This design was run with modified .lib files in place of the original ASAP7 PDK's. Gate delays, capacitances and power were changed (see the excerpt below), so these are not the results of the original ASAP7. The PDK's .lef, .gds and wire RC files are unchanged.

**config.mk**
```make
export PLATFORM = asap7
export DESIGN_NAME = ps2_host_tx
export DESIGN_NICKNAME = d
export VERILOG_FILES = /design/src/rtl/ps2_pkg.sv /design/src/rtl/ps2_line_sync.sv /design/src/rtl/ps2_host_tx.sv
export SDC_FILE = /design/constraint.sdc
export NUM_CORES = 1
export LEC_CHECK = 0
export BC_NLDM_LIB_FILES = /design/modified/asap7sc7p5t_AO_RVT_FF_nldm_211120.lib /design/modified/asap7sc7p5t_INVBUF_RVT_FF_nldm_220122.lib /design/modified/asap7sc7p5t_OA_RVT_FF_nldm_211120.lib /design/modified/asap7sc7p5t_SIMPLE_RVT_FF_nldm_211120.lib /design/modified/asap7sc7p5t_SEQ_RVT_FF_nldm_220123.lib
export BUFFER_PORTS_ARGS = -buffer_cell BUFx2_ASAP7_75t_R
export CORE_MARGIN = 0.75
export CORE_UTILIZATION = 40
export CORNER = BC
export CTS_CLUSTER_DIAMETER = 40
export CTS_CLUSTER_SIZE = 40
export DETAILED_ROUTE_END_ITERATION = 10
export GPL_TIMING_DRIVEN = 0
export PLACE_DENSITY = 0.64
export RECOVER_POWER = 25
export SLEW_MARGIN = 40
export SYNTH_ARGS = -nofsm -noshare
export SYNTH_HDL_FRONTEND = slang
export SYNTH_HIERARCHICAL = 1
export SYNTH_MINIMUM_KEEP_SIZE = 0
export SYNTH_SLANG_ARGS = --single-unit
export TNS_END_PERCENT = 1
```
**constraint.sdc**
```tcl
# times in ps, capacitances in fF
create_clock -name i_clk -period 200 [get_ports i_clk]
set_input_delay 30 -clock i_clk [delete_from_list [all_inputs] [get_ports i_clk]]
set_output_delay 30 -clock i_clk [all_outputs]
set_load 1 [all_outputs]
```
**src/rtl/ps2_pkg.sv**
```systemverilog
// Shared definitions for the PS/2 host transmitter: FSM encoding, common
// device command bytes and small helpers.
package ps2_pkg;

    typedef enum logic [2:0] {
        IDLE      = 3'd0,
        INHIBIT   = 3'd1,
        REQ       = 3'd2,
        DATA      = 3'd3,
        PARITY    = 3'd4,
        STOP      = 3'd5,
        ACK       = 3'd6,
        WAIT_IDLE = 3'd7
    } state_t;

    localparam logic [7:0] SET_LEDS = 8'hED;
    localparam logic [7:0] ECHO     = 8'hEE;
    localparam logic [7:0] ENABLE   = 8'hF4;
    localparam logic [7:0] RESET    = 8'hFF;

    // PS/2 frames carry odd parity: data bits plus parity hold an odd count of ones.
    function automatic logic odd_parity(input logic [7:0] value);
        return ~^value;
    endfunction

    function automatic int max_int(input int a, input int b);
        return (a > b) ? a : b;
    endfunction

endpackage

```
**src/rtl/ps2_line_sync.sv**
```systemverilog
// Two-flop synchroniser for one raw PS/2 line, plus a one-cycle falling-edge
// strobe derived from the synchronised level.
module ps2_line_sync (
    input  logic i_clk,
    input  logic i_rst,
    input  logic line,
    output logic level,
    output logic fall
);

    logic meta_q;
    logic sync_q;
    logic prev_q;

    // Open-drain lines idle high; resetting to 1 avoids a false edge on release.
    always_ff @(posedge i_clk or posedge i_rst) begin
        if (i_rst) begin
            meta_q <= 1'b1;
            sync_q <= 1'b1;
            prev_q <= 1'b1;
        end else begin
            // NOTE: non-blocking assignments make the three flops shift as a chain on one edge.
            meta_q <= line;
            sync_q <= meta_q;
            prev_q <= sync_q;
        end
    end

    assign level = sync_q;
    assign fall  = prev_q & ~sync_q;

endmodule

```
**src/rtl/ps2_host_tx.sv**
```systemverilog
// PS/2 host-to-device byte transmitter driving open-drain clock/data enables.
// Define PS2_TX_TIMEOUT_EN to add a device-response watchdog (TIMEOUT_MS).
module ps2_host_tx
    import ps2_pkg::*;
#(
    parameter int CLK_FREQ_HZ  = 50_000_000,
    parameter int INHIBIT_US   = 100,
    parameter int SETUP_CYCLES = 50,
    parameter int TIMEOUT_MS   = 15
) (
    input  logic       i_clk,
    input  logic       i_rst,
    input  logic       i_ps2_clk,
    input  logic       i_ps2_data,
    input  logic [7:0] i_data,
    input  logic       i_valid,
    output logic       o_ready,
    output logic       o_busy,
    output logic       o_ps2_clk_oe,
    output logic       o_ps2_data_oe,
    output logic       o_done,
    output logic       o_error
);

    localparam int INHIBIT_CYCLES = CLK_FREQ_HZ / 1_000_000 * INHIBIT_US;
    localparam int PHASE_MAX      = max_int(INHIBIT_CYCLES, SETUP_CYCLES);
    localparam int PHASE_W        = (PHASE_MAX > 1) ? $clog2(PHASE_MAX) : 1;
    localparam logic [PHASE_W-1:0] INHIBIT_LAST = PHASE_W'(INHIBIT_CYCLES - 1);
    localparam logic [PHASE_W-1:0] SETUP_LAST   = PHASE_W'(SETUP_CYCLES - 1);

    state_t             state_q, state_d;
    logic [PHASE_W-1:0] phase_q, phase_d;
    logic [2:0]         bit_q, bit_d;
    logic [7:0]         shift_q, shift_d;
    logic               parity_q, parity_d;
    logic               data_oe_q, data_oe_d;
    logic               ack_q, ack_d;
    logic               done_pulse;
    logic               error_pulse;
    logic               wd_expired;

    logic ps2_clk_s;
    logic ps2_clk_fall;
    logic ps2_data_s;
    logic data_fall_unused;

    ps2_line_sync u_clk_sync (
        .i_clk (i_clk),
        .i_rst (i_rst),
        .line  (i_ps2_clk),
        .level (ps2_clk_s),
        .fall  (ps2_clk_fall)
    );

    ps2_line_sync u_data_sync (
        .i_clk (i_clk),
        .i_rst (i_rst),
        .line  (i_ps2_data),
        .level (ps2_data_s),
        .fall  (data_fall_unused)
    );

`ifdef PS2_TX_TIMEOUT_EN
    localparam int TIMEOUT_CYCLES = CLK_FREQ_HZ / 1000 * TIMEOUT_MS;
    localparam int WD_W           = (TIMEOUT_CYCLES > 1) ? $clog2(TIMEOUT_CYCLES) : 1;
    localparam logic [WD_W-1:0] WD_LAST = WD_W'(TIMEOUT_CYCLES - 1);

    logic [WD_W-1:0] wd_q;
    logic            wd_active;

    // Armed only while the device owns the clock; each device clock edge restarts it.
    assign wd_active  = state_q inside {DATA, PARITY, STOP, ACK, WAIT_IDLE};
    assign wd_expired = wd_active && (wd_q == WD_LAST);

    always_ff @(posedge i_clk or posedge i_rst) begin
        if (i_rst) begin
            wd_q <= '0;
        end else if (!wd_active || ps2_clk_fall || wd_expired) begin
            wd_q <= '0;
        end else begin
            wd_q <= wd_q + WD_W'(1);
        end
    end
`else
    assign wd_expired = 1'b0;
`endif

    always_ff @(posedge i_clk or posedge i_rst) begin
        if (i_rst) begin
            state_q   <= IDLE;
            phase_q   <= '0;
            bit_q     <= '0;
            shift_q   <= '0;
            parity_q  <= 1'b0;
            data_oe_q <= 1'b0;
            ack_q     <= 1'b0;
        end else begin
            state_q   <= state_d;
            phase_q   <= phase_d;
            bit_q     <= bit_d;
            shift_q   <= shift_d;
            parity_q  <= parity_d;
            data_oe_q <= data_oe_d;
            ack_q     <= ack_d;
        end
    end

    always_comb begin
        // NOTE: every signal written here gets a default first, so no path can infer a latch.
        state_d     = state_q;
        phase_d     = phase_q;
        bit_d       = bit_q;
        shift_d     = shift_q;
        parity_d    = parity_q;
        data_oe_d   = data_oe_q;
        ack_d       = ack_q;
        done_pulse  = 1'b0;
        error_pulse = 1'b0;

        unique case (state_q)
            IDLE: begin
                data_oe_d = 1'b0;
                if (i_valid) begin
                    shift_d  = i_data;
                    parity_d = odd_parity(i_data);
                    phase_d  = '0;
                    bit_d    = '0;
                    state_d  = INHIBIT;
                end
            end
            INHIBIT: begin
                if (phase_q == INHIBIT_LAST) begin
                    phase_d   = '0;
                    data_oe_d = 1'b1;       // start bit goes low together with REQ
                    state_d   = REQ;
                end else begin
                    phase_d = phase_q + PHASE_W'(1);
                end
            end
            REQ: begin
                if (phase_q == SETUP_LAST) begin
                    phase_d = '0;
                    state_d = DATA;
                end else begin
                    phase_d = phase_q + PHASE_W'(1);
                end
            end
            DATA: begin
                if (ps2_clk_fall) begin
                    data_oe_d = ~shift_q[bit_q];
                    bit_d     = bit_q + 3'd1;
                    if (bit_q == 3'd7) begin
                        state_d = PARITY;
                    end
                end
            end
            PARITY: begin
                if (ps2_clk_fall) begin
                    data_oe_d = ~parity_q;
                    state_d   = STOP;
                end
            end
            STOP: begin
                if (ps2_clk_fall) begin
                    data_oe_d = 1'b0;
                    state_d   = ACK;
                end
            end
            ACK: begin
                if (ps2_clk_fall) begin
                    ack_d   = ~ps2_data_s;
                    state_d = WAIT_IDLE;
                end
            end
            WAIT_IDLE: begin
                if (ps2_clk_s && ps2_data_s) begin
                    done_pulse  = ack_q;
                    error_pulse = ~ack_q;
                    state_d     = IDLE;
                end
            end
            default: state_d = IDLE;
        endcase

        // Watchdog expiry overrides any completion in the same cycle.
        if (wd_expired) begin
            state_d     = IDLE;
            data_oe_d   = 1'b0;
            done_pulse  = 1'b0;
            error_pulse = 1'b1;
        end
    end

    assign o_ready       = (state_q == IDLE) && !i_rst;
    assign o_busy        = (state_q != IDLE);
    assign o_ps2_clk_oe  = (state_q == INHIBIT) || (state_q == REQ);
    assign o_ps2_data_oe = data_oe_q;
    assign o_done        = done_pulse;
    assign o_error       = error_pulse;

endmodule
```
**asap7_excerpts/config.mk**
```make
# Some lines of asap7/config.mk
# The design's config.mk overrides what is set with ?=.
export DONT_USE_CELLS          = *x1p*_ASAP7* *xp*_ASAP7*
export DONT_USE_CELLS          += SDF* ICG*
export IO_PLACER_H             ?= M4
export IO_PLACER_V             ?= M5
export MIN_ROUTING_LAYER       ?= M2
export MIN_CLK_ROUTING_LAYER   ?= M4
export MAX_ROUTING_LAYER       ?= M7
```
**asap7_excerpts/tech.lef**
```lef
# Some lines of asap7/lef/asap7_tech_1x_201209.lef
LAYER M2
  TYPE ROUTING ;
  DIRECTION HORIZONTAL ;
  WIDTH 0.018 ;
  PITCH 0.045 0.036 ;
END M2
LAYER M3
  TYPE ROUTING ;
  DIRECTION VERTICAL ;
  PITCH 0.036 ;
  WIDTH 0.018 ;
END M3
LAYER M4
  TYPE ROUTING ;
  DIRECTION HORIZONTAL ;
  PITCH 0.048 ;
  WIDTH 0.024 ;
END M4
LAYER M5
  TYPE ROUTING ;
  DIRECTION VERTICAL ;
  PITCH 0.048 ;
  WIDTH 0.024 ;
END M5
LAYER M6
  TYPE ROUTING ;
  DIRECTION HORIZONTAL ;
  PITCH 0.064 ;
  WIDTH 0.032 ;
END M6
LAYER M7
  TYPE ROUTING ;
  DIRECTION VERTICAL ;
  PITCH 0.064 ;
  WIDTH 0.032 ;
  TYPE ROUTING ;
  DIRECTION VERTICAL ;
END M7
# Some lines of asap7/lef/asap7sc7p5t_28_R_1x_220121a.lef
SITE asap7sc7p5t
  CLASS CORE ;
  SIZE 0.054 BY 0.270 ;
END asap7sc7p5t
```
**asap7_excerpts/setRC.tcl**
```tcl
# Some lines of asap7/setRC.tcl
# kohm/um and fF/um, for estimates until the routed wires are extracted.
set_layer_rc -layer M2 -resistance 4.62311E-02 -capacitance 1.84542E-01
set_layer_rc -layer M3 -resistance 3.63251E-02 -capacitance 1.53955E-01
set_layer_rc -layer M4 -resistance 2.03083E-02 -capacitance 1.89434E-01
set_layer_rc -layer M5 -resistance 1.93005E-02 -capacitance 1.71593E-01
set_layer_rc -layer M6 -resistance 1.18619E-02 -capacitance 1.76146E-01
set_layer_rc -layer M7 -resistance 1.25311E-02 -capacitance 1.47030E-01
set_wire_rc -signal -resistance 3.23151E-02 -capacitance 1.73323E-01
set_wire_rc -clock -resistance 5.13971E-02 -capacitance 1.44549E-01
```
**asap7_excerpts/modified/cells.lib**
```liberty
/* modified .lib: these are not the original PDK's values */
/* An excerpt, not the whole library; the values are the modified ones that the flow read. Cells:
   for some kinds of gate, the type with the most total area after synthesis (run 1). It also covers
   part of the worst setup path after synthesis (run 1). Some of that path's arcs have their delay
   table, with only the index points near the path's slews and loads. Where several tables fit an
   arc's edges, the slowest sets its delay; tables that set no delay on this path are left out. The
   other tables are samples, cut to their first index points. All files have the units and
   conditions of the first. Everything else is left out. */
/* /design/modified/asap7sc7p5t_AO_RVT_FF_nldm_211120.lib (modified) */
library (asap7sc7p5t_AO_RVT_FF_nldm_211120) {
  delay_model : table_lookup;
  capacitive_load_unit (1,ff);
  leakage_power_unit : "1pW";
  time_unit : "1ps";
  voltage_unit : "1V";
  nom_voltage : 0.77;
  lu_table_template (delay_template_7x7_x1) {
    variable_1 : input_net_transition;
    variable_2 : total_output_net_capacitance;
  }
  power_lut_template (power_template_7x7_x1) {
    variable_1 : input_transition_time;
    variable_2 : total_output_net_capacitance;
  }
  cell (AO21x1_ASAP7_75t_R) {
    area : 0.08748;
    leakage_power () {
      value : 163.21;
    }
    pin (Y) {
      direction : output;
      function : "(A1 * A2) + (B)";
      max_capacitance : 46.08;
      timing () {
        related_pin : "A1";
        timing_sense : positive_unate;
        timing_type : combinational;
        cell_rise (delay_template_7x7_x1) {
          index_1 ("5, 10, 20");
          index_2 ("0.72, 1.44, 2.88");
          values ( \
            "7.50636, 8.89112, 11.3714", \
            "8.04084, 9.42786, 11.9049", \
            "8.92576, 10.3382, 12.8415" \
          );
        }
      }
      internal_power () {
        related_pin : "B";
        when : "(!A1 * !A2)";
        rise_power (power_template_7x7_x1) {
          index_1 ("5, 10, 20");
          index_2 ("0.72, 1.44");
          values ( \
            "0.127054, 0.133031", \
            "0.120954, 0.125872", \
            "0.117382, 0.12184" \
          );
        }
      }
    }
    pin (A1) {
      direction : input;
      capacitance : 0.508407;
    }
    pin (A2) {
      direction : input;
      capacitance : 0.520022;
    }
    pin (B) {
      direction : input;
      capacitance : 0.52026;
    }
  }
}
/* /design/modified/asap7sc7p5t_INVBUF_RVT_FF_nldm_220122.lib (modified) */
library (asap7sc7p5t_INVBUF_RVT_FF_nldm_211120) {
  lu_table_template (delay_template_7x7_x1) {
    variable_1 : input_net_transition;
    variable_2 : total_output_net_capacitance;
  }
  cell (BUFx2_ASAP7_75t_R) {
    area : 0.0729;
    leakage_power () {
      value : 120.03;
    }
    pin (Y) {
      direction : output;
      function : "A";
      max_capacitance : 92.16;
      timing () {
        related_pin : "A";
        timing_sense : positive_unate;
        timing_type : combinational;
        cell_rise (delay_template_7x7_x1) {
          index_1 ("5, 10, 20");
          index_2 ("5.76, 11.52");
          values ( \
            "17.8996, 25.1164", \
            "19.3305, 26.546", \
            "21.8489, 29.0633" \
          );
        }
      }
    }
    pin (A) {
      direction : input;
      capacitance : 0.427011;
    }
  }
  cell (INVx1_ASAP7_75t_R) {
    area : 0.04374;
    leakage_power () {
      value : 36.204;
    }
    pin (Y) {
      direction : output;
      function : "!A";
      max_capacitance : 46.08;
    }
    pin (A) {
      direction : input;
      capacitance : 0.519624;
    }
  }
  cell (INVx4_ASAP7_75t_R) {
    area : 0.08748;
    pin (Y) {
      direction : output;
      function : "!A";
      max_capacitance : 184.32;
      timing () {
        related_pin : "A";
        timing_sense : negative_unate;
        timing_type : combinational;
        cell_fall (delay_template_7x7_x1) {
          index_1 ("10, 20");
          index_2 ("2.88, 5.76, 11.52");
          values ( \
            "4.53858, 6.2645, 9.03232", \
            "5.70408, 7.9555, 11.4239" \
          );
        }
      }
    }
    pin (A) {
      direction : input;
      capacitance : 1.97091;
    }
  }
}
/* /design/modified/asap7sc7p5t_OA_RVT_FF_nldm_211120.lib (modified) */
library (asap7sc7p5t_OA_RVT_FF_nldm_211120) {
  lu_table_template (delay_template_7x7_x1) {
    variable_1 : input_net_transition;
    variable_2 : total_output_net_capacitance;
  }
  cell (OA21x2_ASAP7_75t_R) {
    area : 0.10206;
    leakage_power () {
      value : 187.061;
    }
    pin (Y) {
      direction : output;
      function : "(A1 * B) + (A2 * B)";
      max_capacitance : 92.16;
    }
    pin (A1) {
      direction : input;
      capacitance : 0.636908;
    }
    pin (A2) {
      direction : input;
      capacitance : 0.667945;
    }
    pin (B) {
      direction : input;
      capacitance : 0.655411;
    }
  }
  cell (OAI22x1_ASAP7_75t_R) {
    area : 0.1458;
    pin (Y) {
      direction : output;
      function : "(!A1 * !A2) + (!B1 * !B2)";
      max_capacitance : 46.08;
      timing () {
        related_pin : "A2";
        timing_sense : negative_unate;
        timing_type : combinational;
        when : "(!A1 * B1 * !B2)";
        cell_fall (delay_template_7x7_x1) {
          index_1 ("10, 20, 40");
          index_2 ("0.72, 1.44");
          values ( \
            "5.96224, 7.0382", \
            "7.37179, 8.75735", \
            "9.13635, 10.9767" \
          );
        }
      }
    }
    pin (A1) {
      direction : input;
      capacitance : 1.23357;
    }
    pin (A2) {
      direction : input;
      capacitance : 1.37525;
    }
    pin (B1) {
      direction : input;
      capacitance : 1.13752;
    }
    pin (B2) {
      direction : input;
      capacitance : 1.28674;
    }
  }
}
/* /design/modified/asap7sc7p5t_SIMPLE_RVT_FF_nldm_211120.lib (modified) */
library (asap7sc7p5t_SIMPLE_RVT_FF_nldm_250407) {
  lu_table_template (delay_template_7x7) {
    variable_1 : input_net_transition;
    variable_2 : total_output_net_capacitance;
  }
  power_lut_template (power_template_7x7) {
    variable_1 : input_transition_time;
    variable_2 : total_output_net_capacitance;
  }
  cell (AND2x2_ASAP7_75t_R) {
    area : 0.08748;
    pin (Y) {
      direction : output;
      function : "(A * B)";
      max_capacitance : 92.16;
      timing () {
        related_pin : "B";
        timing_sense : positive_unate;
        timing_type : combinational;
        cell_rise (delay_template_7x7) {
          index_1 ("10, 20");
          index_2 ("1.44, 2.88, 5.76");
          values ( \
            "15.047, 17.3974, 21.469", \
            "17.5536, 19.9028, 23.9937" \
          );
        }
      }
    }
    pin (A) {
      direction : input;
      capacitance : 0.446766;
    }
    pin (B) {
      direction : input;
      capacitance : 0.455839;
    }
  }
  cell (AND3x1_ASAP7_75t_R) {
    area : 0.08748;
    cell_leakage_power : 92.8545;
    leakage_power () {
      value : 92.8545;
    }
    pin (Y) {
      direction : output;
      function : "(A * B * C)";
      max_capacitance : 46.08;
    }
    pin (A) {
      direction : input;
      capacitance : 0.516124;
    }
    pin (B) {
      direction : input;
      capacitance : 0.483833;
    }
    pin (C) {
      direction : input;
      capacitance : 0.509879;
    }
  }
  cell (NAND2x1_ASAP7_75t_R) {
    area : 0.08748;
    cell_leakage_power : 81.0553;
    leakage_power () {
      value : 81.0553;
    }
    pin (Y) {
      direction : output;
      function : "(!A) + (!B)";
      max_capacitance : 46.08;
      timing () {
        related_pin : "B";
        timing_sense : negative_unate;
        timing_type : combinational;
        cell_rise (delay_template_7x7) {
          index_1 ("5, 10");
          index_2 ("0.72, 1.44");
          values ( \
            "5.85583, 7.81336", \
            "7.33564, 9.32141" \
          );
        }
      }
      internal_power () {
        related_pin : "B";
        rise_power (power_template_7x7) {
          index_1 ("5, 10");
          index_2 ("0.72, 1.44");
          values ( \
            "0.31856, 0.348289", \
            "0.290546, 0.316339" \
          );
        }
      }
    }
    pin (A) {
      direction : input;
      capacitance : 1.10056;
    }
    pin (B) {
      direction : input;
      capacitance : 1.10216;
    }
  }
  cell (NOR2x2_ASAP7_75t_R) {
    area : 0.1458;
    cell_leakage_power : 101.841;
    leakage_power () {
      value : 101.841;
    }
    pin (Y) {
      direction : output;
      function : "(!A * !B)";
      max_capacitance : 92.16;
      timing () {
        related_pin : "A";
        timing_sense : negative_unate;
        timing_type : combinational;
        cell_rise (delay_template_7x7) {
          index_1 ("5, 10");
          index_2 ("1.44, 2.88");
          values ( \
            "7.03459, 9.02064", \
            "8.27244, 10.3276" \
          );
        }
      }
    }
    pin (A) {
      direction : input;
      capacitance : 1.6234;
    }
    pin (B) {
      direction : input;
      capacitance : 1.71447;
    }
  }
  cell (OR2x2_ASAP7_75t_R) {
    area : 0.08748;
    cell_leakage_power : 137.771;
    leakage_power () {
      value : 137.771;
    }
    pin (Y) {
      direction : output;
      function : "(A) + (B)";
      max_capacitance : 92.16;
      timing () {
        related_pin : "A";
        timing_sense : positive_unate;
        timing_type : combinational;
        cell_rise (delay_template_7x7) {
          index_1 ("5, 10");
          index_2 ("1.44, 2.88, 5.76");
          values ( \
            "10.5699, 12.3129, 15.3854", \
            "11.7249, 13.4633, 16.5415" \
          );
        }
      }
    }
    pin (A) {
      direction : input;
      capacitance : 0.396142;
    }
    pin (B) {
      direction : input;
      capacitance : 0.394709;
    }
  }
  cell (TIEHIx1_ASAP7_75t_R) {
    area : 0.04374;
    cell_leakage_power : 0.821604;
    leakage_power () {
      value : 0.821604;
    }
    pin (H) {
      direction : output;
      function : "1";
    }
  }
  cell (XNOR2x2_ASAP7_75t_R) {
    area : 0.16038;
    cell_leakage_power : 217.655;
    leakage_power () {
      value : 217.655;
    }
    pin (Y) {
      direction : output;
      function : "(A * B) + (!A * !B)";
      max_capacitance : 92.16;
      timing () {
        related_pin : "A";
        timing_sense : non_unate;
        timing_type : combinational;
        cell_rise (delay_template_7x7) {
          index_1 ("5, 10, 20");
          index_2 ("1.44, 2.88, 5.76");
          values ( \
            "22.3941, 24.8429, 29.2394", \
            "23.642, 26.0966, 30.4886", \
            "25.8259, 28.2774, 32.6808" \
          );
        }
      }
    }
    pin (A) {
      direction : input;
      capacitance : 1.03895;
    }
    pin (B) {
      direction : input;
      capacitance : 0.973766;
    }
  }
}
/* /design/modified/asap7sc7p5t_SEQ_RVT_FF_nldm_220123.lib (modified) */
library (asap7sc7p5t_SEQ_RVT_FF_nldm_220123) {
  lu_table_template (delay_template_7x7) {
    variable_1 : input_net_transition;
    variable_2 : total_output_net_capacitance;
  }
  power_lut_template (passive_power_template_7x1) {
    variable_1 : input_transition_time;
  }
  cell (DFFASRHQNx1_ASAP7_75t_R) {
    area : 0.37908;
    leakage_power () {
      value : 177.324;
    }
    pin (QN) {
      direction : output;
      function : "IQN";
      max_capacitance : 46.08;
      timing () {
        related_pin : "CLK";
        timing_sense : non_unate;
        timing_type : rising_edge;
        cell_rise (delay_template_7x7) {
          index_1 ("5, 10");
          index_2 ("0.72, 1.44, 2.88, 5.76");
          values ( \
            "30.6634, 33.5949, 38.4335, 46.4662", \
            "31.921, 34.8608, 39.7017, 47.7328" \
          );
        }
      }
    }
    pin (CLK) {
      direction : input;
      capacitance : 0.432711;
      internal_power () {
        when : "(!D * !RESETN * !SETN * !QN)";
        rise_power (passive_power_template_7x1) {
          index_1 ("5, 10");
          values ( \
            "0.398055, 0.392295" \
          );
        }
      }
    }
    pin (D) {
      direction : input;
      capacitance : 0.536149;
    }
    pin (RESETN) {
      direction : input;
      capacitance : 0.690502;
    }
    pin (SETN) {
      direction : input;
      capacitance : 1.00144;
    }
    ff (IQN,IQNN) {
      clear : "!SETN";
      clocked_on : "CLK";
      next_state : "!D";
      preset : "!RESETN";
    }
  }
}
```
# results with the modified .lib
Yosys cells after proc, flatten, opt, wreduce, memory -nomap -nowiden. Index checks and enable logic that the tools add are counted.

$add $sub $neg: 2. Magnitude comparators: 1. Eq/ne operators: 19. Mux-type cells: 28. Bitwise operators: 6. Reductions and logical operators: 16.

Operator list (count): 2-to-1 mux 13 bit (3); case mux 13 bit (3 select lines) (1); 2-to-1 mux 3 bit (11); case mux 3 bit (8 select lines) (1); inequality test 2 bit, second input constant (9); == test 3 bit, second input constant (5); adder 13 x 1 -> 13 bit, second input constant (1); == test 13 bit, second input constant (1); == test 13 x 6 -> 1 bit, second input constant (1); 2-to-1 mux 1 bit (9); AND reduction 9 bit (1); XNOR reduction 8 bit (1); == test 3 x 2 -> 1 bit, second input constant (2); case mux 3 bit (2 select lines) (1); AND reduction 2 bit (3); nonzero test 3 bit (2); NOT 1 bit (5); case mux 1 bit (5 select lines) (1); AND reduction 5 bit (1); nonzero test 5 bit (1); less-than comparator 3 x 4 -> 1 bit, second input constant (1); adder 3 x 1 -> 3 bit, second input constant (1); binary-select mux 1 bit (select 3 bit) (1); == test 3 x 1 -> 1 bit, second input constant (1); other kinds (7) (8).

Bits in registers: 35. Input bits: 13.

Longest topological paths before layout. Gate-level depths: netlist (run 1).

Depth after elaboration: 5. Gate-level depth with buffers: 8.

Cells and area by module. The synthesis (run 1) kept the hierarchy.

Modules (own cells, without submodules): ps2_host_tx (instances 1, cells each 209, area an instance 28.577 um2); ps2_line_sync (instances 2, cells each 8, area an instance 1.502 um2).

Worst setup path before layout (run 1). OpenSTA, ideal clock, no wires.

Path kind: reg2out. From: register u_clk_sync.sync_q, in the netlist u_clk_sync/level. To: output o_done. Arrival time: 138.2 ps. Setup slack: 31.8 ps. Stages on the path, launching flop included: 9. Cells stage by stage: DFFASRHQNx1 > INVx4 > NOR2x2 > BUFx2 > OAI22x1 > NAND2x1 > AND4x1 > AND2x2 > AND3x1.

Word-level cells in the longest chain between the ends: 3.

RTL lines: start, declared (RTL line ps2_line_sync.sv:12) `logic sync_q;`; start signal, assigned (RTL line ps2_line_sync.sv:24) `sync_q <= meta_q;`; logical AND 1 bit (RTL line ps2_host_tx.sv:176) `if (ps2_clk_s && ps2_data_s) begin`; 2-to-1 mux 1 bit (RTL line ps2_host_tx.sv:176); 2-to-1 mux 1 bit (RTL line ps2_host_tx.sv:120) `unique case (state_q)`; end, declared (RTL line ps2_host_tx.sv:21) `output logic o_done,`.

No other way between the ends.

Worst setup path after layout (run 1).
From: register state_q[2]. To: output o_error.

Word-level cells in the longest chain between the ends: 2.

RTL lines: start, declared (RTL line ps2_host_tx.sv:31) `state_t state_q, state_d;`; start signal, assigned (RTL line ps2_host_tx.sv:98) `state_q <= state_d;`; == test 3 bit (RTL line ps2_host_tx.sv:120); 2-to-1 mux 1 bit (RTL line ps2_host_tx.sv:120); end, declared (RTL line ps2_host_tx.sv:22) `output logic o_error`.

No other way between the ends.

The excerpt's cells in the synthesized netlist (run 1).
Instances and area: DFFASRHQNx1 (count 36, area 13.647 um2); AO21x1 (count 19, area 1.662 um2); NAND2x1 (count 19, area 1.662 um2); XNOR2x2 (count 8, area 1.283 um2); INVx1 (count 29, area 1.268 um2); AND3x1 (count 14, area 1.225 um2); OA21x2 (count 11, area 1.123 um2); AND2x2 (count 9, area 0.787 um2); OR2x2 (count 7, area 0.612 um2); NOR2x2 (count 4, area 0.583 um2); BUFx2 (count 6, area 0.437 um2); INVx4 (count 2, area 0.175 um2); OAI22x1 (count 1, area 0.146 um2); TIEHIx1 (count 3, area 0.131 um2); other types (23) (count 57, area 6.838 um2); total (count 225, area 31.580 um2).

Worst setup path after synthesis (run 1), arc by arc. OpenSTA, ideal clock, no wires.

Path kind: reg2out. Clock arrival at the launching flip-flop: 0.0 ps.

Arc by arc: DFFASRHQNx1 (pins CLK to QN, edges rise to rise, input slew 0.0 ps, output load 1.97 fF, cell delay 34.1 ps, output arrival 34.1 ps); INVx4 (pins A to Y, edges rise to fall, input slew 18.1 ps, output load 2.68 fF, cell delay 5.3 ps, output arrival 39.4 ps); NOR2x2 (pins A to Y, edges fall to rise, input slew 6.2 ps, output load 0.43 fF, cell delay 5.9 ps, output arrival 45.4 ps); BUFx2 (pins A to Y, edges rise to rise, input slew 8.9 ps, output load 6.06 fF, cell delay 19.4 ps, output arrival 64.7 ps); OAI22x1 (pins A2 to Y, edges rise to fall, input slew 19.4 ps, output load 1.10 fF, cell delay 8.0 ps, output arrival 72.8 ps); NAND2x1 (pins B to Y, edges fall to rise, input slew 9.4 ps, output load 0.48 fF, cell delay 6.5 ps, output arrival 79.3 ps); AND4x1 (pins B to Y, edges rise to rise, input slew 9.2 ps, output load 1.86 fF, cell delay 23.9 ps, output arrival 103.1 ps); AND2x2 (pins B to Y, edges rise to rise, input slew 16.1 ps, output load 1.99 fF, cell delay 17.5 ps, output arrival 120.6 ps); AND3x1 (pins C to Y, edges rise to rise, input slew 9.6 ps, output load 1.00 fF, cell delay 17.6 ps, output arrival 138.2 ps).

Arrival time: 138.2 ps. Data required time: 170.0 ps. Setup slack: 31.8 ps.

# results with the modified .lib
==> results of run 1 <==
==> power by group <==
group / internal, mW / switching, mW
registers: 0.397 / 0.0581
logic: 0.567 / 0.318
clock network: 0.0977 / 0.0772
==> metrics by stage <==
step                      setup WS, ps  TNS, ps  utilization, %
final                            -8.08    -15.3            49.6
after global routing             -16.0    -30.8            49.6
after CTS                        -8.87    -16.9            49.6
after detailed placement          15.1        0            46.9
after global placement            15.4        0            46.9
after floorplan                   31.8        0               -
==> layout make-up <==
type,count,area (um^2)
Buffer,10,1.12
Clock buffer,7,0.569
Clock inverter,1,0.0729
Fill cell,392,38.3
Inverter,31,1.44
Multi-Input combinational cell,143,15.4
Sequential cell,35,13.3
Tap cell,64,1.87
Tie cell,35,1.53
Timing Repair Buffer,31,2.49
==> worst paths after layout <==
kind,end,depth (start not counted)
setup / recovery,o_error,8
hold / removal,u_data_sync/meta_q,3
setup reg to reg,phase_q[12],6
hold reg to reg,u_data_sync/level,1
max in group asynchronous,parity_q,3
min in group i_clk,u_clk_sync/meta_q,2
==> critical path: cells and delay by family (launching register included) <==
family | cells | cell delay [ps]
simple gates | 4 | 60
buf+inv | 3 | 39
flops | 1 | 35
compound gates | 1 | 8
==> metal layers <==
layer | share of wire [%] | global-route usage [%] | vias up
M7 | 0 | 0 | -
M6 | 0 | 0 | 0
M5 | 2.0 | 1.37 | 0
M4 | 6.3 | 1.91 | 14
M3 | 53 | 13.6 | 88
M2 | 39 | 13.4 | 1174
M1 | - | - | 842
==> state kept, by name, indices dropped and copies added (netlist names) <==
register and cells:
u_clk_sync/level 1, state_q 3, u_clk_sync/prev_q 1, parity_q 1
o_ps2_data_oe 1, shift_q 8, bit_q 3, phase_q 13
ack_q 1, u_data_sync/meta_q 1, u_clk_sync/meta_q 1, u_data_sync/level 1
==> repair_timing <==
action	CTS	global route
resized for setup	7	0
endpoints found under the hold margin	7	0
setup buffers	10	0
hold buffers	3	0
pin swaps	6	1
setup endpoints to repair	2	2
==> placed cells by master (no fill, tap or decap), drive strengths merged, types with 7 or more instances in the layout <==
cell type,instances
BUF,48
XNOR2,10
OR2,7
OR3,7
NOR2,9
NAND2,19
INV,32
TIEHI,35
AND2,11
AO21,19
DFFASRHQN,35
OA21,11
AND3,14
==> run_results.csv, run 1 <==
group,metric,value,unit
sta,setup_viol,2,
worst_setup_path,cp_max_fo,10,
sta,min_period_over_period,104,%
sta,fin_crit,208,ps
sta,setup_slack,-8.08,ps
placed_design,numPortBuffers,18,
routing,first_pass_iters,3,
floorplanning,start_util,40.8,%
layout,area_growth,21.5,%
clock_network,clkLatencyLatePin,32,ps
clock_network,cts_buffer_depth,2,
sta,maxSlewViolCount,0,
routing,wl_per_cell,1.43,um
global_routing,gr-total-overflow,0,
placed_design,placed_cell_area,35.6,um^2
layout,fin_area,37.7,um^2
job,max_cap_violations,0,
clock_network,path_clk_slew,20,ps
floorplanning,core,76.0,um^2
clock_network,cts_tree,"built",
routing,dr_wl_m3,270,um
layout,fin_cells,357,
status,violations,"negative setup slack",
worst_setup_path,crit_path_start_kind,"flop",
layout,drive_gt1_share,35.5,%
sta,hold_viol,0,
placed_design,globalplace.congestion,0.519,
clock_network,cts_buffers,5,
routing,dr_total_vias,2118,
routing,antenna_left,0,
logic_synthesis,avgSynthCellArea,0.139,um^2
worst_setup_path,crit_start,"state_q[2]",
sta,hold_slack,5.22,ps
power,power.total,1.52,mW
routing,drt_iter0_drc,32,
worst_setup_path,cpPeakStageDelay,35,ps
sta,finClkSkew,2.50,ps
clock_network,ctsRootBufferMaster,"BUFx2",
routing,wl_m2,198,um
power,total_leakage_power,26.0,nW
floorplanning,ios,19,
layout,antenna_cells,0,
worst_setup_path,end_kind,"output pin",
routing,dr_wl_m4,32,um
power,powerDensity,40200,nW/um^2
logic_synthesis,netlist_area,31.1,um^2
routing,routed_wl,511,um
clock_network,clock_sinks,35,
floorplanning,num_rows,32,
worst_setup_path,arrival,178,ps
worst_setup_path,crit_type,"reg -> out",
placed_design,placed_cells,337,
sta,clock.fmax,4810,MHz
placed_design,dp_hpwl,374,um
sta,rsz0062_at_grt,"yes",
global_routing,first_global_vias,2066,
sta,max_slew.worst_pin.slew,136,ps
worst_setup_path,slowest_stage,"DFFASRHQNx1",
global_routing,grt_start_max_net_pins,32,
power,peakVddDrop,8430,uV
routing,drc_errors,0,
logic_synthesis,yosys_warnings,34,
floorplanning,die_w,10.3,um
floorplanning,die_h,10.3,um
global_routing,grt_first_pass_wirelength,888,um
worst_setup_path,crit_chain,"BUFx6f > BUFx12f > NAND2x2 > AO21x1 > AND4x1 > AND2x4 > AND3x1 > BUFx3",
min_path,min_path_type,"in -> async",
layout,nets,305,
sta,relSlewSlack,57.5,%
clock_network,cts.htree.levels,2,
floorplanning,die_area,106,um^2
worst_setup_path,timing.rr.start,"phase_q[4]",
logic_synthesis,synthCells,223,
worst_setup_path,rrSetupSlack,25,ps
routing,via_per_inst,5.93,
status,status,"finished with violations",
worst_setup_path,cp.required,170,ps
global_routing,grtUsageTotal,6.27,%
(Power assumes the default switching activity.)
==> run 2: changes to the inputs <==
Settings changed: CAP_MARGIN set to 15, PLACE_DENSITY 0.64 to 0.66.
Clock period 200 ps to 190 ps, I/O delays scaled along.
# results with the modified .lib
==> run_results.csv, run 2 (same netlist as run 1, synthesis figures left out) <==
group,metric,value,unit
status,status,"finished with violations",
status,violations,"negative setup slack",
routing,via_per_inst,5.95,
placed_design,placed_cell_area,35.6,um^2
clock_network,cts_buffer_depth,2,
min_path,min_path_type,"in -> async",
routing,wl_per_cell,1.41,um
layout,fin_area,37.9,um^2
worst_setup_path,crit_chain,"BUFx6f > NOR2x2 > NAND2x2 > AO21x1 > AND4x1 > AND2x2 > AND3x1 > BUFx3",
sta,maxSlewViolCount,0,
layout,nets,306,
floorplanning,die_area,106,um^2
layout,regMostFlops,"phase_q",
placed_design,globalplace.congestion,0.560,
placed_design,numPortBuffers,18,
sta,rsz0062_at_grt,"yes",
floorplanning,ios,19,
routing,drt_iter0_drc,75,
worst_setup_path,slowest_stage,"DFFASRHQNx1",
floorplanning,core,76.0,um^2
power,total_leakage_power,26.1,nW
clock_network,path_clk_slew,20,ps
worst_setup_path,arrival,179,ps
global_routing,gr-total-overflow,0,
layout,top_regs,"phase_q x13, shift_q x8",
sta,setup_viol,2,
power,peakVddDrop,7250,uV
global_routing,first_global_vias,2097,
sta,fin_crit,207,ps
routing,drc_errors,0,
sta,min_period_over_period,109,%
sta,max_slew.worst_pin.slew,136,ps
clock_network,clock_sinks,35,
worst_setup_path,cp_max_fo,5,
clock_network,cts_buffers,5,
worst_setup_path,crit_type,"reg -> out",
floorplanning,num_rows,32,
job,max_cap_violations,0,
routing,dr_total_vias,2129,
worst_setup_path,cpPeakStageDelay,35,ps
worst_setup_path,crit_start,"state_q[0]",
sta,clock.fmax,4830,MHz
floorplanning,start_util,40.8,%
placed_design,dp_hpwl,371,um
sta,relSlewSlack,57.4,%
worst_setup_path,cp.required,162,ps
worst_setup_path,crit_path_start_kind,"flop",
clock_network,clkLatencyLatePin,33,ps
worst_setup_path,path_delay_family,"simple AND/OR/NAND/NOR gates",
routing,first_pass_iters,4,
layout,area_growth,22.0,%
floorplanning,die_h,10.3,um
clock_network,ctsRootBufferMaster,"BUFx2",
layout,postLayoutCoreUtil,49.8,%
routing,antenna_left,0,
layout,antenna_cells,0,
clock_network,cts.htree.levels,2,
power,powerDensity,42700,nW/um^2
layout,layout_common_cells,"35 x DFFASRHQNx1, 35 x TIEHIx1, 29 x INVx1, 29 x BUFx2, 19 x AO21x1",
routing,routed_wl,505,um
sta,setup_slack,-17.1,ps
worst_setup_path,end_kind,"output pin",
worst_setup_path,cp_num_buf_inv,2,
global_routing,grt_first_pass_wirelength,880,um
layout,largest_reg_flops,13,
global_routing,grtUsageTotal,6.17,%
clock_network,cts_tree,"built",
worst_setup_path,timing.rr.start,"phase_q[4]",
layout,drive_gt1_share,36.1,%
sta,hold_viol,0,
global_routing,grt_start_max_net_pins,32,
placed_design,place_ws,6.15,ps
sta,finClkSkew,3.17,ps
floorplanning,die_w,10.3,um
==> run 2: cell types whose count changed in the layout (fill, tap and decap cells not counted) <==
cell    change
AND2x2      +1
AND2x4      -1
AND3x1      -1
AND3x2      +1
BUFx4       -1
BUFx4f      +2
BUFx6f      +1
INVx3       -1
==> run 2: metal layers <==
layer / up-vias / share of wire (%) / routed length [um] / global-route usage [%]
M7: - / 0 / 0 / 0
M6: 0 / 0 / 0 / 0
M5: 0 / 2.0 / 10 / 1.64
M4: 16 / 4.4 / 22 / 1.84
M3: 67 / 53 / 266 / 13.2
M2: 1200 / 41 / 206 / 13.2
M1: 846 / - / - / -
==> run 2: stage by stage <==
stage | TNS [ps] | total power [mW] | instances | hold WS, ps
after CTS | -35.0 | 1.62 | 358 | 3.21
final | -33.3 | 1.62 | 358 | 3.88
after global placement | 0 | 1.27 | 337 | 24.6
after floorplan | 0 | 1.17 | 255 | 18.0
after detailed placement | 0 | 1.27 | 337 | 24.7
after global routing | -49.7 | 1.67 | 358 | 1.92
==> run 2: worst register-to-register path, stage delays in order (launching register included) <==
cell and delay, ps:
DFFASRHQNx1 44, OR5x1 30, OR3x1 21, OR4x2 28, NOR2x2 9, XNOR2x1 17
AND2x4 14
==> run 2: cell type report <==
class | count | area, um^2
Fill cell | 401 | 38.2
Multi-Input combinational cell | 143 | 15.3
Sequential cell | 35 | 13.3
Timing Repair Buffer | 32 | 2.64
Tap cell | 64 | 1.87
Tie cell | 35 | 1.53
Inverter | 31 | 1.44
Buffer | 10 | 1.12
Clock buffer | 8 | 0.700
==> run 2: worst paths after layout <==
kind                                           end  slack [ps]  cells after the start
worst max-delay path                       o_error         -17                      8
worst min-delay path            u_data_sync/meta_q           4                      3
worst max register to register         phase_q[12]          17                      6
worst min register to register    u_clk_sync/level          25                      1
max in group asynchronous               phase_q[1]         125                      3
min in group i_clk               u_clk_sync/meta_q           4                      2
==> run 2: report_power, final <==
| group | internal, mW | leakage, nW | switching [mW] |
|---|---|---|---|
| clock network | 0.119 | 0.645 | 0.0796 |
| registers | 0.418 | 3.66 | 0.0611 |
| logic | 0.607 | 21.8 | 0.335 |
==> run 2: what timing repair did <==
| item | in CTS | in global routing |
|---|---|---|
| resized for setup | 6 | 3 |
| pin swaps | 5 | 2 |
| hold buffers | 3 | 0 |
| setup buffers | 11 | 0 |
| endpoints found under the hold margin | 7 | 0 |
| setup endpoints to repair | 2 | 4 |
==> run 3: changes to the inputs <==
Settings changed: BUFFER_PORTS_ARGS -buffer_cell BUFx2_ASAP7_75t_R to -buffer_cell BUFx3_ASAP7_75t_R, PLACE_DENSITY 0.66 to 0.64, SKIP_CTS_REPAIR_TIMING set to 1.
Clock period 190 ps to 198 ps, I/O delays scaled along.
# results with the modified .lib
==> run_results.csv, run 3 (same netlist as run 1, synthesis figures left out) <==
group,metric,value,unit
layout,largest_reg_flops,13,
routing,via_per_inst,5.96,
clock_network,clkLatencyLatePin,33,ps
status,violations,"negative setup slack",
placed_design,place_ws,13.8,ps
floorplanning,core,76.0,um^2
clock_network,cts_tree,"built",
clock_network,clock_sinks,35,
layout,fin_area,38.1,um^2
routing,antenna_left,0,
sta,clock.fmax,4700,MHz
clock_network,ctsRootBufferMaster,"BUFx2",
layout,fin_cells,359,
worst_setup_path,end_kind,"output pin",
floorplanning,die_area,106,um^2
worst_setup_path,cp_num_buf_inv,1,
routing,drc_errors,0,
placed_design,globalplace.congestion,0.524,
global_routing,grt_first_pass_wirelength,847,um
routing,dr_wl_m4,32,um
layout,layout_common_cells,"35 x DFFASRHQNx1, 35 x TIEHIx1, 29 x INVx1",
clock_network,cts.htree.levels,2,
floorplanning,die_w,10.3,um
routing,routed_wl,511,um
job,max_cap_violations,0,
sta,rsz0062_at_grt,"yes",
worst_setup_path,cp.required,168,ps
global_routing,grt_start_max_net_pins,32,
layout,regMostFlops,"phase_q",
worst_setup_path,cp_max_fo,4,
worst_setup_path,crit_type,"reg -> out",
power,total_leakage_power,26.6,nW
routing,wl_m2,199,um
sta,finClkSkew,2.95,ps
layout,top_regs,"phase_q x13, shift_q x8",
layout,postLayoutCoreUtil,50.1,%
floorplanning,ios,19,
power,powerDensity,40400,nW/um^2
layout,drive_gt1_share,35.9,%
layout,nets,308,
placed_design,numPortBuffers,18,
layout,area_growth,22.7,%
sta,maxSlewViolCount,0,
sta,setup_slack,-14.9,ps
placed_design,placed_cells,337,
clock_network,cts_buffers,5,
layout,final.fill_count,393,
routing,first_pass_iters,2,
routing,drt_iter0_drc,55,
power,power.total,1.54,mW
clock_network,cts_buffer_depth,2,
worst_setup_path,arrival,183,ps
floorplanning,num_rows,32,
global_routing,first_global_vias,1979,
sta,max_slew.worst_pin.slew,134,ps
sta,relSlewSlack,58.0,%
sta,hold_viol,0,
sta,setup_viol,2,
global_routing,gr-total-overflow,0,
routing,dr_wl_m3,266,um
placed_design,placed_cell_area,35.9,um^2
sta,fin_crit,213,ps
worst_setup_path,slowest_stage,"DFFASRHQNx1",
min_path,min_path_type,"in -> async",
worst_setup_path,crit_path_start_kind,"flop",
clock_network,path_clk_slew,20,ps
worst_setup_path,crit_chain,"NOR2x2 > NAND2x2 > AO21x1 > AND4x1 > AND2x4 > AND3x1 > BUFx3",
routing,wl_per_cell,1.42,um
layout,antenna_cells,0,
worst_setup_path,path_delay_family,"simple AND/OR/NAND/NOR gates",
power,peakVddDrop,8170,uV
placed_design,dp_hpwl,372,um
routing,dr_total_vias,2140,
worst_setup_path,cpPeakStageDelay,44,ps
floorplanning,start_util,40.8,%
floorplanning,die_h,10.3,um
sta,hold_slack,4.89,ps
global_routing,grtUsageTotal,5.99,%
status,status,"finished with violations",
sta,fin_tns_setup,-29.6,ps
sta,min_period_over_period,108,%
run 3: worst reg2reg max path, stage by stage, from the launching register on:
cell,delay (ps)
DFFASRHQNx1,45
OR5x1,30
OR3x1,21
OR4x2,28
NOR2x2,9
XNOR2x1,18
AND2x4,15
run 3: path summary, 6_finish.rpt:
kind	startpoint	to	slack (ps)	cells after the start
max	state_q[1]	o_error	-15	7
min	i_rst	u_data_sync/meta_q	5	3
max reg2reg	phase_q[4]	phase_q[12]	24	6
min reg2reg	u_data_sync/meta_q	u_data_sync/level	25	1
max in group asynchronous	i_rst	phase_q[4]	134	3
min in group i_clk	i_data[0]	shift_q[0]	6	2
run 3: where the power goes:
group	internal [mW]	total (mW)	switching, mW	leakage, nW
clock	0.0799	0.157	0.0775	0.474
sequential	0.401	0.460	0.0588	3.66
combinational	0.599	0.923	0.323	22.4
total	1.08	1.54	0.459	26.6
run 3: layout make-up:
| class | count | area (um^2) | share of cell area (%) |
|---|---|---|---|
| Timing Repair Buffer | 34 | 2.95 | 7.73 |
| Clock buffer | 6 | 0.481 | 1.26 |
| Sequential cell | 35 | 13.3 | 34.8 |
| Multi-Input combinational cell | 143 | 15.4 | 40.3 |
| Tie cell | 35 | 1.53 | 4.02 |
| Clock inverter | 1 | 0.0729 | 0.191 |
| Tap cell | 64 | 1.87 | 4.90 |
| Buffer | 10 | 1.12 | 2.95 |
| Inverter | 31 | 1.44 | 3.79 |
run 3: per-layer routing:
layer / global-route usage, % / share of wire [%]
M2: 13.5 / 39
M4: 1.50 / 6.3
M7: 0 / 0
M6: 0 / 0
M3: 12.3 / 52
M5: 1.84 / 2.5
